===== src/rtl/bcd_speed_sched.sv =====
// Round-robin scheduler driving a downstream 2-speed BCD counter.
// One requester at a time is granted. While it is granted, the scheduler steps
// the counter toward that requester's target. It uses +2 steps when the target
// is far away and +1 steps when it is close, so the counter never passes the
// target. Requests that arrive while busy wait until the scheduler is idle.
//
//  state | meaning
//  IDLE  | no grant; arbitrate among pending requests
//  GRANT | winner granted; its target is latched into r_tgt_q at the exit edge
//  RUN   | stepping the counter until the distance to the target is zero
//  DONE  | one-cycle completion pulse to the winner
module bcd_speed_sched #(
  parameter int FAST_MIN = 4
) (
  input  logic       clk,
  input  logic       rst,
  input  logic [1:0] req,
  input  logic [3:0] tgt0,
  input  logic [3:0] tgt1,
  input  logic [3:0] y,
  output logic       cnt_en,
  output logic       sel,
  output logic [1:0] gnt,
  output logic [1:0] done,
  output logic       busy
);

  localparam logic [3:0] FAST_MIN_L = 4'(FAST_MIN);

  typedef enum logic [1:0] {IDLE, GRANT, RUN, DONE} state_t;

  state_t     r_state;
  state_t     w_next;
  logic       r_ptr;
  logic       r_win;
  logic [3:0] r_tgt_q;

  logic       w_pick;
  logic       w_win_req;
  logic [1:0] w_onehot;
  logic [3:0] w_tgt_sel;
  logic [3:0] w_tgt_clamp;
  logic [4:0] w_sum;
  logic [3:0] w_dist;

  assign w_win_req   = req[r_win];
  assign w_onehot    = r_win ? 2'b10 : 2'b01;
  assign w_tgt_sel   = r_win ? tgt1 : tgt0;
  assign w_tgt_clamp = (w_tgt_sel > 4'd9) ? 4'd9 : w_tgt_sel;
  // Offset by 20 so that y values above 9 still give a non-negative sum
  assign w_sum       = {1'b0, r_tgt_q} + 5'd20 - {1'b0, y};

  // Round-robin pick: ptr decides only when both requesters are asking
  always_comb begin
    w_pick = 1'b0;
    if (req == 2'b11) w_pick = r_ptr;
    else              w_pick = req[1];
  end

  // Remaining distance (tgt_q - y) mod 10
  always_comb begin
    w_dist = 4'd0;
    if (w_sum >= 5'd20)      w_dist = 4'(w_sum - 5'd20);
    else if (w_sum >= 5'd10) w_dist = 4'(w_sum - 5'd10);
    else                     w_dist = 4'(w_sum);
  end

  // State, winner, pointer and target registers
  always_ff @(posedge clk) begin
    if (rst) begin
      r_state <= IDLE;
      r_ptr   <= 1'b0;
      r_win   <= 1'b0;
      r_tgt_q <= 4'd0;
    end else begin
      r_state <= w_next;
      if (r_state == IDLE && req != 2'b00) begin
        r_win <= w_pick;
        r_ptr <= ~w_pick;
      end
      if (r_state == GRANT) r_tgt_q <= w_tgt_clamp;
    end
  end

  // Next-state and output decode; a dropped winner request aborts GRANT/RUN
  always_comb begin
    w_next = r_state;
    cnt_en = 1'b0;
    sel    = 1'b0;
    gnt    = 2'b00;
    done   = 2'b00;
    busy   = (r_state != IDLE);
    case (r_state)
      IDLE: begin
        if (req != 2'b00) w_next = GRANT;
      end
      GRANT: begin
        gnt = w_onehot;
        if (!w_win_req) w_next = IDLE;
        else            w_next = RUN;
      end
      RUN: begin
        gnt = w_onehot;
        if (!w_win_req) begin
          w_next = IDLE;
        end else if (w_dist == 4'd0) begin
          w_next = DONE;
        end else begin
          cnt_en = 1'b1;
          sel    = (w_dist >= FAST_MIN_L);
        end
      end
      DONE: begin
        gnt    = w_onehot;
        done   = w_onehot;
        w_next = IDLE;
      end
      default: w_next = IDLE;
    endcase
  end

endmodule


===== config.mk =====
export PLATFORM = ihp-sg13g2
export DESIGN_NAME = bcd_speed_sched
export DESIGN_NICKNAME = d
export VERILOG_FILES = /design/src/rtl/bcd_speed_sched.sv
export SDC_FILE = /design/constraint.sdc
export NUM_CORES = 1
export LEC_CHECK = 0
export ABC_AREA = 1
export BUFFER_PORTS_ARGS = -buffer_cell sg13g2_buf_4
export CAP_MARGIN = 40
export CORE_AREA = 18 18 81 84
export CTS_BUF_LIST = sg13g2_buf_16
export DETAILED_ROUTE_END_ITERATION = 8
export DIE_AREA = 0 0 99 102
export HOLD_SLACK_MARGIN = 0.12
export SYNTH_ARGS = -nofsm -noshare
export SYNTH_HDL_FRONTEND = slang
export SYNTH_SLANG_ARGS = --single-unit

===== constraint.sdc =====
create_clock -name clk -period 2.05 [get_ports clk]
set_clock_uncertainty 0.2 [all_clocks]
set_input_delay 0.205 -clock clk [delete_from_list [all_inputs] [get_ports clk]]
set_output_delay 0.205 -clock clk [all_outputs]
set_load 0.01 [all_outputs]

* After elaboration in Yosys (flattened, before gate mapping)
Cells that the tools add are included.
Storage, ports and cells: input bits 16, register bits after elaboration 8, word-level logic and storage cells 48, output and inout port bits 7
Operators by class: reductions and logical operators 7, equality and inequality tests 6, muxes and demuxes 21, magnitude comparators 5, $add $sub $neg 4, bitwise operators 1
Operators with widths (count):
- 4-bit two-way mux | 4
- 2-bit two-way mux | 7
- 1-bit two-way mux | 9
- 2-bit one-hot mux with 4 select lines | 1
- 2-bit == test, second input constant | 3
- 4-bit by 5-bit adder with 5-bit output, second input constant | 1
- 5-bit by 4-bit greater-or-equal comparator with 1-bit output, second input constant | 1
- 5-bit greater-or-equal comparator, second input constant | 1
- 5-bit by 4-bit subtractor with 5-bit output | 1
- 4-bit by 3-bit greater-or-equal comparator with 1-bit output, second input constant | 1
- 4-bit > comparator, second input constant | 1
- 4-bit zero test | 1
- 2-bit nonzero test | 2
- 4-bit by 3-bit subtractor with 4-bit output, second input constant | 1
- 4-bit subtractor, second input constant | 1
- 3-bit != test, second input constant | 1
- 3-bit OR reduction | 1
- 2-bit by 1-bit == test with 1-bit output, second input constant | 1
- 2-bit zero test | 1
- 1-bit by 2-bit < comparator with 1-bit output, second input constant | 1
- 2-bit by 1-bit != test with 1-bit output, second input constant | 1
- 2-bit AND reduction | 1
- 1-bit logical AND | 1
- 1-bit inverter | 1

* Logic depth before layout (Yosys ltp)
Gate-level depths: netlist (run 1).
depth after elaboration 9, depth in mapped cells 16, depth with buffers taken out 16

* Worst setup path before layout (run 1)
Ideal clock, no wire load.
path kind register to output, from reg r_tgt_q[2], to out cnt_en, slack 620 ps, arrival 1025 ps, buffers on the path 0, cell stages (with the launch flop) 12, path through dfrbpq_1 xor2_1 nor2b_2 xnor2_1 nand2_1 nand2_1 nand2_1 nand2_1 nand2_1 nand2_2 nand2_2 inv_1
On the way: word-level cells in the longest chain between the ends 9
Ends and longest elaborated chain:
- start, declared | RTL line 36 | logic [3:0] r_tgt_q;
- start signal, assigned | RTL line 81 | if (r_state == GRANT) r_tgt_q <= w_tgt_clamp;
- 4-bit by 5-bit adder with 5-bit output (*) | RTL line 51 | assign w_sum = {1'b0, r_tgt_q} + 5'd20 - {1'b0, y};
- 5-bit by 4-bit subtractor with 5-bit output (*) | RTL line 51
- 4-bit subtractor / 5-bit by 4-bit greater-or-equal comparator with 1-bit output (equally long branches) | RTL line 64 | else if (w_sum >= 5'd10) w_dist = 4'(w_sum - 5'd10);
- 4-bit two-way mux | RTL line 64
- 4-bit two-way mux (*) | RTL line 63 | if (w_sum >= 5'd20) w_dist = 4'(w_sum - 5'd20);
- 4-bit zero test (*) | RTL line 106 | end else if (w_dist == 4'd0) begin
- 1-bit two-way mux (*) | RTL line 106
- 1-bit two-way mux (*) | RTL line 104 | if (!w_win_req) begin
- 1-bit two-way mux (*) | RTL line 93 | case (r_state)
- end, declared | RTL line 21 | output logic cnt_en,
Every way passes the cells marked *; elsewhere a longest branch is shown, timed or not.

* Worst setup path in the final report (run 1)
Ends and elaborated chain as after synthesis.

==> impl_metrics.tcl, run 1 <==
set metrics [dict create \
    status "complete, no violations" \
    synth_area_mm2 0.00134 \
    grt_antenna_before_repair 0 \
    whs_ns 0.121 \
    wire_per_inst_um 16.5 \
    htreeDepth 1 \
    grt_pass1_wl_um 4260 \
    port_buffers 22 \
    critPathBufInv 2 \
    power.leakage_uw 0.146 \
    area_delta_synth_final_pct 40.1 \
    cpPeakStageDelay_ns 0.21 \
    max-slew-margin-rel_pct 92.4 \
    max-vdd-ir-drop_v 0.00815 \
    cts_setup_buffers 0 \
    rsz0062_at_grt "false" \
    core_area_mm2 0.00401 \
    critPathMaxFanout 4 \
    viasPerCell 4.86 \
    clockBufferDepth 2 \
    cts_sinks 8 \
    pin_count 23 \
    max_freq_mhz 576 \
    cts_tree "done" \
    critPathTopFamily "simple AND/OR/NAND/NOR gates" \
    final_antenna_net_count 0 \
    fp.dieW_um 99 \
    crit_path_frequent_cell "nand2_1" \
    vias 724 \
    cp.arrival_ns 1.33 \
    syn_inst 115 \
    place_congestion 0.537 \
    ys_types 24 \
    ys_ff_latch 8 \
    die_h_um 102 \
    finalCritPeriodShare_pct 84.7 \
    setup_tns_ns 0 \
    diodes 0 \
    hold_class "flop to flop" \
    required_ns 1.64 \
    fin_nets 167 \
    tap_cells 0 \
    worst_pin_slew_ns 0.191 \
    rows 17 \
    dr_wl_metal4_um 16 \
    grtUsageTotal_pct 3.81 \
    fin_crit_ns 1.74 \
    dp_hpwl_um 2160 \
    slew_violations 0 \
    clk_transition_reported_paths_ns 0.02 \
    setup_viol 0 \
    cp-end-kind "output pin" \
    route.metal3.wl_um 1150 \
    power_density_mw_per_mm2 358 \
    crit_slowest_cell "dfrbpq_1" \
    syn_area_per_cell_um2 11.7 \
    initial_utilization_pct 33.5 \
    cap_violations 0 \
    wirelength_um 2460 \
    dieArea_mm2 0.0101 \
    grt_pass1_vias 768 \
    ys_warn_count 1 \
    root_buffer "buf_16" \
    drv_fanout 0 \
    crit_chain "xor2_1 -> nor2b_2 -> xnor2_1 -> nand2_1 -> nand2_1 -> nand2_1 -> nand2_1 -> nand2_1 -> nand2_2 -> nand2_2 -> inv_1 -> buf_4" \
    drc 0 \
    drtPass1Iterations 4 \
    placed_cells 144 \
    stdcell_count 149 \
    clk-insertion-delay-late_ns 0.12 \
    grt_max_degree 9 \
    drt-metal2-wl_um 1290 \
    grt_overflow_total 0 \
    cts_made_buffers 3 \
    layout-drive-gt1-share_pct 29.5 \
    dr.first_iter.drc_count 22 \
    hold_viol 0 \
    start_kind "flop" \
    ys_seq_area_share_pct 29.1 \
    critPathKind "flop to output pin" \
]
-- cells by family (layout without fill, tap and decap cells) --
| group | Yosys count | in the layout | share of synthesized area, % |
|---|---|---|---|
| flops | 8 | 8 | 29.1 |
| simple gates | 65 | 65 | 41.8 |
| other cells | 1 | 8 | 0.540 |
| xor+xnor | 7 | 7 | 7.56 |
| mux | 1 | 1 | 1.35 |
| buf+inv | 19 | 46 | 8.91 |
| compound gates | 14 | 14 | 10.7 |
-- Yosys cell counts (all sizes together) --
cell type   n  share of area [%]
a21oi      10                7.6
a221oi      1                1.1
and3        1               0.94
buf         1               0.54
dfrbpq      8                 29
inv        18                8.4
mux2        1                1.3
nand2      34                 21
nand2b      6                4.0
nand3       4                2.7
nor2       11                6.2
nor2b       5                4.2
nor3        4                3.2
o21ai       3                2.0
tiehi       1               0.54
xnor2       3                3.2
xor2        4                4.3
-- registers in the layout (all words and copies together) (netlist names) --
register / cells
r_tgt_q: 4
r_ptr: 1
r_win: 1
r_state: 2
-- final cells by class --
type | count | area [um^2]
Tie cell | 8 | 58.1
Inverter | 18 | 112
Timing Repair Buffer | 25 | 359
Fill cell | 249 | 2130
Sequential cell | 8 | 392
Clock buffer | 3 | 136
Multi-Input combinational cell | 87 | 826
-- routing by layer --
metal | global-route usage, % | part of all wire [%] | vias up
Metal1 | - | - | 424
Metal2 | 8.98 | 53 | 292
Metal3 | 6.47 | 47 | 8
Metal4 | 0 | 0.65 | 0
Metal5 | 0 | 0 | -
-- worst paths after layout --
kind	cells past startpoint	slack, ns	from	endpoint
worst min-delay path	2	0.12	r_tgt_q[1]	r_tgt_q[1]
worst max register to register	12	0.57	r_tgt_q[2]	r_state[0]
worst max-delay path	12	0.31	r_tgt_q[2]	cnt_en
worst min register to register	2	0.12	r_tgt_q[1]	r_tgt_q[1]
-- per-stage QoR --
| step | utilization [%] | area [um^2] | setup WS, ns | power (uW) |
|---|---|---|---|---|
| 6_report | 47.0 | 1880 | 0.314 | 675 |
| 2_1_floorplan | - | 1400 | 0.620 | 357 |
| 3_3_place_gp | 42.8 | 1710 | 0.434 | 402 |
| 4_1_cts | 47.0 | 1880 | 0.300 | 678 |
| 3_5_place_dp | 42.8 | 1710 | 0.384 | 408 |
| 5_1_grt | 47.0 | 1880 | 0.175 | 705 |
-- cells in the final DEF (no fill, tap or decap), drive strengths merged --
master       synthesis  layout
nand2b               6       6
dlygate4sd3          0       2
and3                 1       1
nor3                 4       4
xnor2                3       3
mux2                 1       1
a221oi               1       1
nor2                11      11
dfrbpq               8       8
tiehi                1       8
inv                 18      18
xor2                 4       4
a21oi               10      10
nand2               34      34
nand3                4       4
o21ai                3       3
nor2b                5       5
buf                  1      26
-- what timing repair did --
action / CTS / global route
gates resized for setup: 0 / 0
hold endpoints to repair: 7 / 0
hold buffers: 2 / 0
-- where the power goes --
part	internal [uW]	switching [uW]
sequential	233	7.87
combinational	78.7	91.8
clock	212	51.2
-- tightest hold or removal path, delay by kind of cell (launching register included) --
family	cells	cell delay [ns]
AO/OA/AOI/OAI	1	0.06
AND/OR/NAND/NOR	1	0.05
flip-flops	1	0.18
(Power assumes the default switching activity.)
==> run 2: changes to the inputs <==
==> constraint.sdc (replaced) <==
create_clock -name clk -period 1.8 [get_ports clk]
set_clock_uncertainty 0.2 [all_clocks]
set_input_delay 0.18 -clock clk [delete_from_list [all_inputs] [get_ports clk]]
set_output_delay 0.18 -clock clk [all_outputs]
set_load 0.01 [all_outputs]
==> run 2 against run 1 <==
Hold slack improved by 0.00077 ns; sequential power grew 14%; largest cell class unchanged; critical path type unchanged; final cell count increased by 4.0%.
==> impl_metrics.tcl, run 2 (same netlist as run 1, synthesis figures left out) <==
set metrics [dict create \
    status "complete, no violations" \
    crit_chain "xor2_1 -> nor2b_2 -> xnor2_1 -> buf_1 -> nand2_1 -> nand3_1 -> nand2_1 -> nand2_2 -> nand2_2 -> inv_1 -> buf_4" \
    critPathBufInv 3 \
    initial_utilization_pct 33.5 \
    fin_crit_ns 1.73 \
    start_kind "flop" \
    placed_cells 144 \
    finalCritPeriodShare_pct 96.4 \
    hold_viol 0 \
    clk_transition_reported_paths_ns 0.02 \
    slew_violations 0 \
    dr.first_iter.drc_count 27 \
    die_h_um 102 \
    dr_wl_metal4_um 36 \
    place_congestion 0.537 \
    clockBufferDepth 2 \
    fp.dieW_um 99 \
    r2r_slack_ns 0.29 \
    critPathKind "flop to output pin" \
    dp_hpwl_um 2210 \
    grt_antenna_before_repair 0 \
    max_freq_mhz 577 \
    diodes 0 \
    rr_startpoint "r_tgt_q[2]" \
    stdcell_count 155 \
    cts_tree "done" \
    final_antenna_net_count 0 \
    setup_viol 0 \
    vias 746 \
    top_regs "r_tgt_q: 4 flops, r_state: 2 flops" \
    grt_pass1_vias 760 \
    area_delta_synth_final_pct 44.4 \
    r2r_end "r_state[0]" \
    cp.arrival_ns 1.35 \
    hold_depth 2 \
    pre_cts_ws_ns 0.184 \
    setup_tns_ns 0 \
    tap_cells 0 \
    hold_path_end "r_tgt_q[2]" \
    pin_count 23 \
    cap_violations 0 \
    core_area_mm2 0.00401 \
    cts_made_buffers 3 \
    whs_ns 0.122 \
    fin_ws_ns 0.0654 \
    port_buffers 22 \
    critPathTopFamily "simple AND/OR/NAND/NOR gates" \
    hold_class "flop to flop" \
    worstHoldStart "r_tgt_q[2]" \
    route.metal3.wl_um 1170 \
    power_density_mw_per_mm2 406 \
    grtUsageTotal_pct 3.99 \
    layout_common_cells "25 x nand2_1, 22 x buf_4, 14 x inv_1, 10 x nor2_1, 9 x nand2_2" \
    layout-drive-gt1-share_pct 29.7 \
    cpPeakStageDelay_ns 0.19 \
    drv_fanout 0 \
    drt-metal2-wl_um 1410 \
    max-vdd-ir-drop_v 0.00533 \
    clk-insertion-delay-late_ns 0.12 \
    grt_pass1_wl_um 4410 \
    root_buffer "buf_16" \
    power.leakage_uw 0.143 \
    dieArea_mm2 0.0101 \
    reg2reg_depth 12 \
    fin_nets 173 \
    largest_reg_flops 4 \
    htreeDepth 1 \
    max-slew-margin-rel_pct 92.8 \
    worst_pin_slew_ns 0.181 \
    drtPass1Iterations 4 \
    layout_commonest_cell "nand2_1" \
    critPathMaxFanout 4 \
    utilization_pct 48.4 \
    wire_per_inst_um 16.9 \
    grt_overflow_total 0 \
    required_ns 1.42 \
    rows 17 \
    regMostFlops "r_tgt_q" \
    cp-end-kind "output pin" \
    drc 0 \
    crit_slowest_cell "dfrbpq_2" \
    viasPerCell 4.81 \
    cts_sinks 8 \
    grt_max_degree 9 \
    wirelength_um 2620 \
]
run 2: cell types whose count changed in the layout (fill, tap and decap cells not counted), sizes merged:
cell,change
buf,+5
dlygate4sd3,+1
run 2: area by class of cell:
| cell class | count | area (um^2) |
|---|---|---|
| sequential | 8 | 394 |
| fill | 249 | 2070 |
| inverter | 18 | 112 |
| clock buffer | 3 | 136 |
| tie | 8 | 58.1 |
| timing repair buffer | 31 | 412 |
| multi-input combinational | 87 | 829 |
run 2: power breakdown:
part / switching [uW] / internal (uW)
combinational: 112 / 99.2
clock: 61.7 / 242
sequential: 8.70 / 265
total: 182 / 606
run 2: how the worst max path moves through the flow:
| stage | from | endpoint | slack (ns) | depth (start not counted) |
|---|---|---|---|---|
| finish | r_tgt_q[2] | cnt_en | 0.07 | 11 |
| floorplan | r_tgt_q[2] | cnt_en | 0.40 | 11 |
| detailed placement | y[2] | cnt_en | 0.18 | 13 |
| global placement | y[2] | cnt_en | 0.23 | 13 |
| global route | r_tgt_q[2] | cnt_en | -0.02 | 12 |
| CTS | r_tgt_q[2] | cnt_en | 0.06 | 12 |
run 2: repair_timing:
action                     in CTS  in global routing
setup endpoints to repair       0                  1
hold endpoints to repair        8                  0
hold buffers                    3                  0
setup buffers                   0                  5
resized for setup               0                  2
run 2: per-layer routing:
layer	track usage, %	share of wire, %
Metal2	9.54	54
Metal3	6.69	45
Metal5	0	0
Metal4	0	1.4
run 2: through the flow:
step / power (uW) / instance area [um^2]
after floorplan: 406 / 1400
after global placement: 458 / 1710
after detailed placement: 465 / 1710
after CTS: 776 / 1900
after global routing: 825 / 1940
final: 789 / 1940
run 2: worst register-to-register path, stage delays in order (launching register included):
cell and delay [ns]:
dfrbpq_2 0.19, xor2_1 0.14, nor2b_2 0.16, xnor2_1 0.18
buf_1 0.11, nand2_1 0.08, nand2_1 0.06, nand2_1 0.05
nand2_1 0.05, nand2_2 0.05, nand2_2 0.04, nand2_2 0.04
nor2b_2 0.04
==> run 3: changes to the inputs <==
--- a/config.mk
+++ b/config.mk
@@ -12,7 +12,9 @@
 export CTS_BUF_LIST = sg13g2_buf_16
 export DETAILED_ROUTE_END_ITERATION = 8
 export DIE_AREA = 0 0 99 102
+export GPL_ROUTABILITY_DRIVEN = 0
 export HOLD_SLACK_MARGIN = 0.12
+export PLACE_DENSITY = 0.56
 export SYNTH_ARGS = -nofsm -noshare
 export SYNTH_HDL_FRONTEND = slang
 export SYNTH_SLANG_ARGS = --single-unit
==> run 3 against run 2 <==
Flip-flop and latch count is the same; design area fell by 2.1%; wire length is 8.3% lower; setup slack improved by 0.053 ns; combinational power is 9.5% lower; largest cell class unchanged.
==> impl_metrics.tcl, run 3 (same netlist as run 1, synthesis figures left out) <==
set metrics [dict create \
    pin_count 23 \
    layout_commonest_cell "nand2_1" \
    cp.arrival_ns 1.30 \
    max-vdd-ir-drop_v 0.00320 \
    route.metal3.wl_um 1010 \
    viasPerCell 4.82 \
    rows 17 \
    crit_slowest_cell "dfrbpq_2" \
    cpPeakStageDelay_ns 0.19 \
    drt-metal2-wl_um 1370 \
    wire_per_inst_um 16.0 \
    max_freq_mhz 595 \
    dieArea_mm2 0.0101 \
    core_area_mm2 0.00401 \
    cp-end-kind "output pin" \
    final_antenna_net_count 0 \
    critPathMaxFanout 4 \
    initial_utilization_pct 33.5 \
    tap_cells 0 \
    htreeDepth 1 \
    hold_class "flop to flop" \
    grt_pass1_wl_um 4220 \
    layout_common_cells "26 x nand2_1, 22 x buf_4, 14 x inv_1, 10 x nor2_1" \
    top_regs "r_tgt_q: 4 flops, r_state: 2 flops" \
    r2r_slack_ns 0.36 \
    cap_violations 0 \
    port_buffers 22 \
    dp_hpwl_um 2100 \
    critPathBufInv 2 \
    power_density_mw_per_mm2 406 \
    clk_transition_reported_paths_ns 0.02 \
    grt_overflow_total 0 \
    grt_antenna_before_repair 0 \
    fillers 252 \
    layout-drive-gt1-share_pct 30.0 \
    dr.first_iter.drc_count 19 \
    grtUsageTotal_pct 3.68 \
    fin_ws_ns 0.118 \
    fin_nets 168 \
    grt_pass1_vias 776 \
    regMostFlops "r_tgt_q" \
    clockBufferDepth 2 \
    drc 0 \
    worst_pin_slew_ns 0.189 \
    diodes 0 \
    vias 723 \
    finalCritPeriodShare_pct 93.4 \
    root_buffer "buf_16" \
    cts_sinks 8 \
    largest_reg_flops 4 \
    clk-insertion-delay-late_ns 0.12 \
    grt_max_degree 9 \
    hold_viol 0 \
    critPathTopFamily "simple AND/OR/NAND/NOR gates" \
    status "complete, no violations" \
    stdcell_count 150 \
    worstHoldStart "r_tgt_q[2]" \
    required_ns 1.42 \
    start_kind "flop" \
    crit_chain "xor2_1 -> nor2b_2 -> xnor2_1 -> nand2_1 -> nand2_1 -> nand2_1 -> nand2_1 -> nand2_1 -> nand2_2 -> nand2_2 -> inv_1 -> buf_4" \
    crit_path_frequent_cell "nand2_1" \
    whs_ns 0.125 \
    drtPass1Iterations 4 \
    rsz0062_at_grt "false" \
    max-slew-margin-rel_pct 92.5 \
    setup_tns_ns 0 \
    slew_violations 0 \
    fp.dieW_um 99 \
    area_delta_synth_final_pct 41.4 \
    cts_made_buffers 3 \
    cts_tree "done" \
    power.leakage_uw 0.145 \
    dr_wl_metal4_um 25 \
    rr_startpoint "r_tgt_q[2]" \
    wirelength_um 2400 \
    fin_crit_ns 1.68 \
    drv_fanout 0 \
    critPathLaunch "r_tgt_q[2]" \
    placed_cells 144 \
    cts_setup_buffers 0 \
    pre_cts_ws_ns 0.183 \
    critPathKind "flop to output pin" \
    setup_viol 0 \
    die_h_um 102 \
]
==> run 3: worst register-to-register path, stage delays in order (launching register included) <==
cell      delay [ns]
dfrbpq_2        0.19
xor2_1          0.14
nor2b_2         0.16
xnor2_1         0.19
nand2_1         0.09
nand2_1         0.05
nand3_1         0.08
nand2_1         0.06
nand2_2         0.05
nand2_2         0.04
nand2_2         0.05
nor2b_2         0.04
==> run 3: final timing paths <==
check                to  depth (start not counted)
min reg2reg  r_tgt_q[2]                          2
min          r_tgt_q[2]                          2
max reg2reg  r_state[0]                         11
max              cnt_en                         12
==> run 3: area by class of cell <==
| class | instances | area [um^2] | share of cell area [%] |
|---|---|---|---|
| clock buffer | 3 | 136 | 7.16 |
| tie | 8 | 58.1 | 3.05 |
| sequential | 8 | 394 | 20.7 |
| timing repair buffer | 26 | 376 | 19.8 |
| multi-input combinational | 87 | 826 | 43.4 |
| inverter | 18 | 112 | 5.92 |
==> run 3: report_power, final <==
part	switching, uW	internal, uW	total (uW)
clock	63.6	242	306
combinational	100	90.9	191
sequential	9.57	265	275
==> run 3: repair_timing <==
action	in CTS	in global routing
gates resized for setup	0	1
hold buffers	3	0
setup endpoints to repair	0	1
endpoints found under the hold margin	8	0
==> run 3: stage by stage <==
step	instance area (um^2)	utilization [%]	power [uW]
global placement	1710	42.8	461
finish	1900	47.4	772
floorplan	1400	-	406
global route	1900	47.4	811
CTS	1900	47.4	777
detailed placement	1710	42.8	463
==> run 3: metal layers <==
metal	global-route usage [%]	share of wire, %	vias to the layer above
Metal4	0	1.0	0
Metal1	-	-	424
Metal5	0	0	-
Metal3	5.80	42	10
Metal2	9.26	57	289
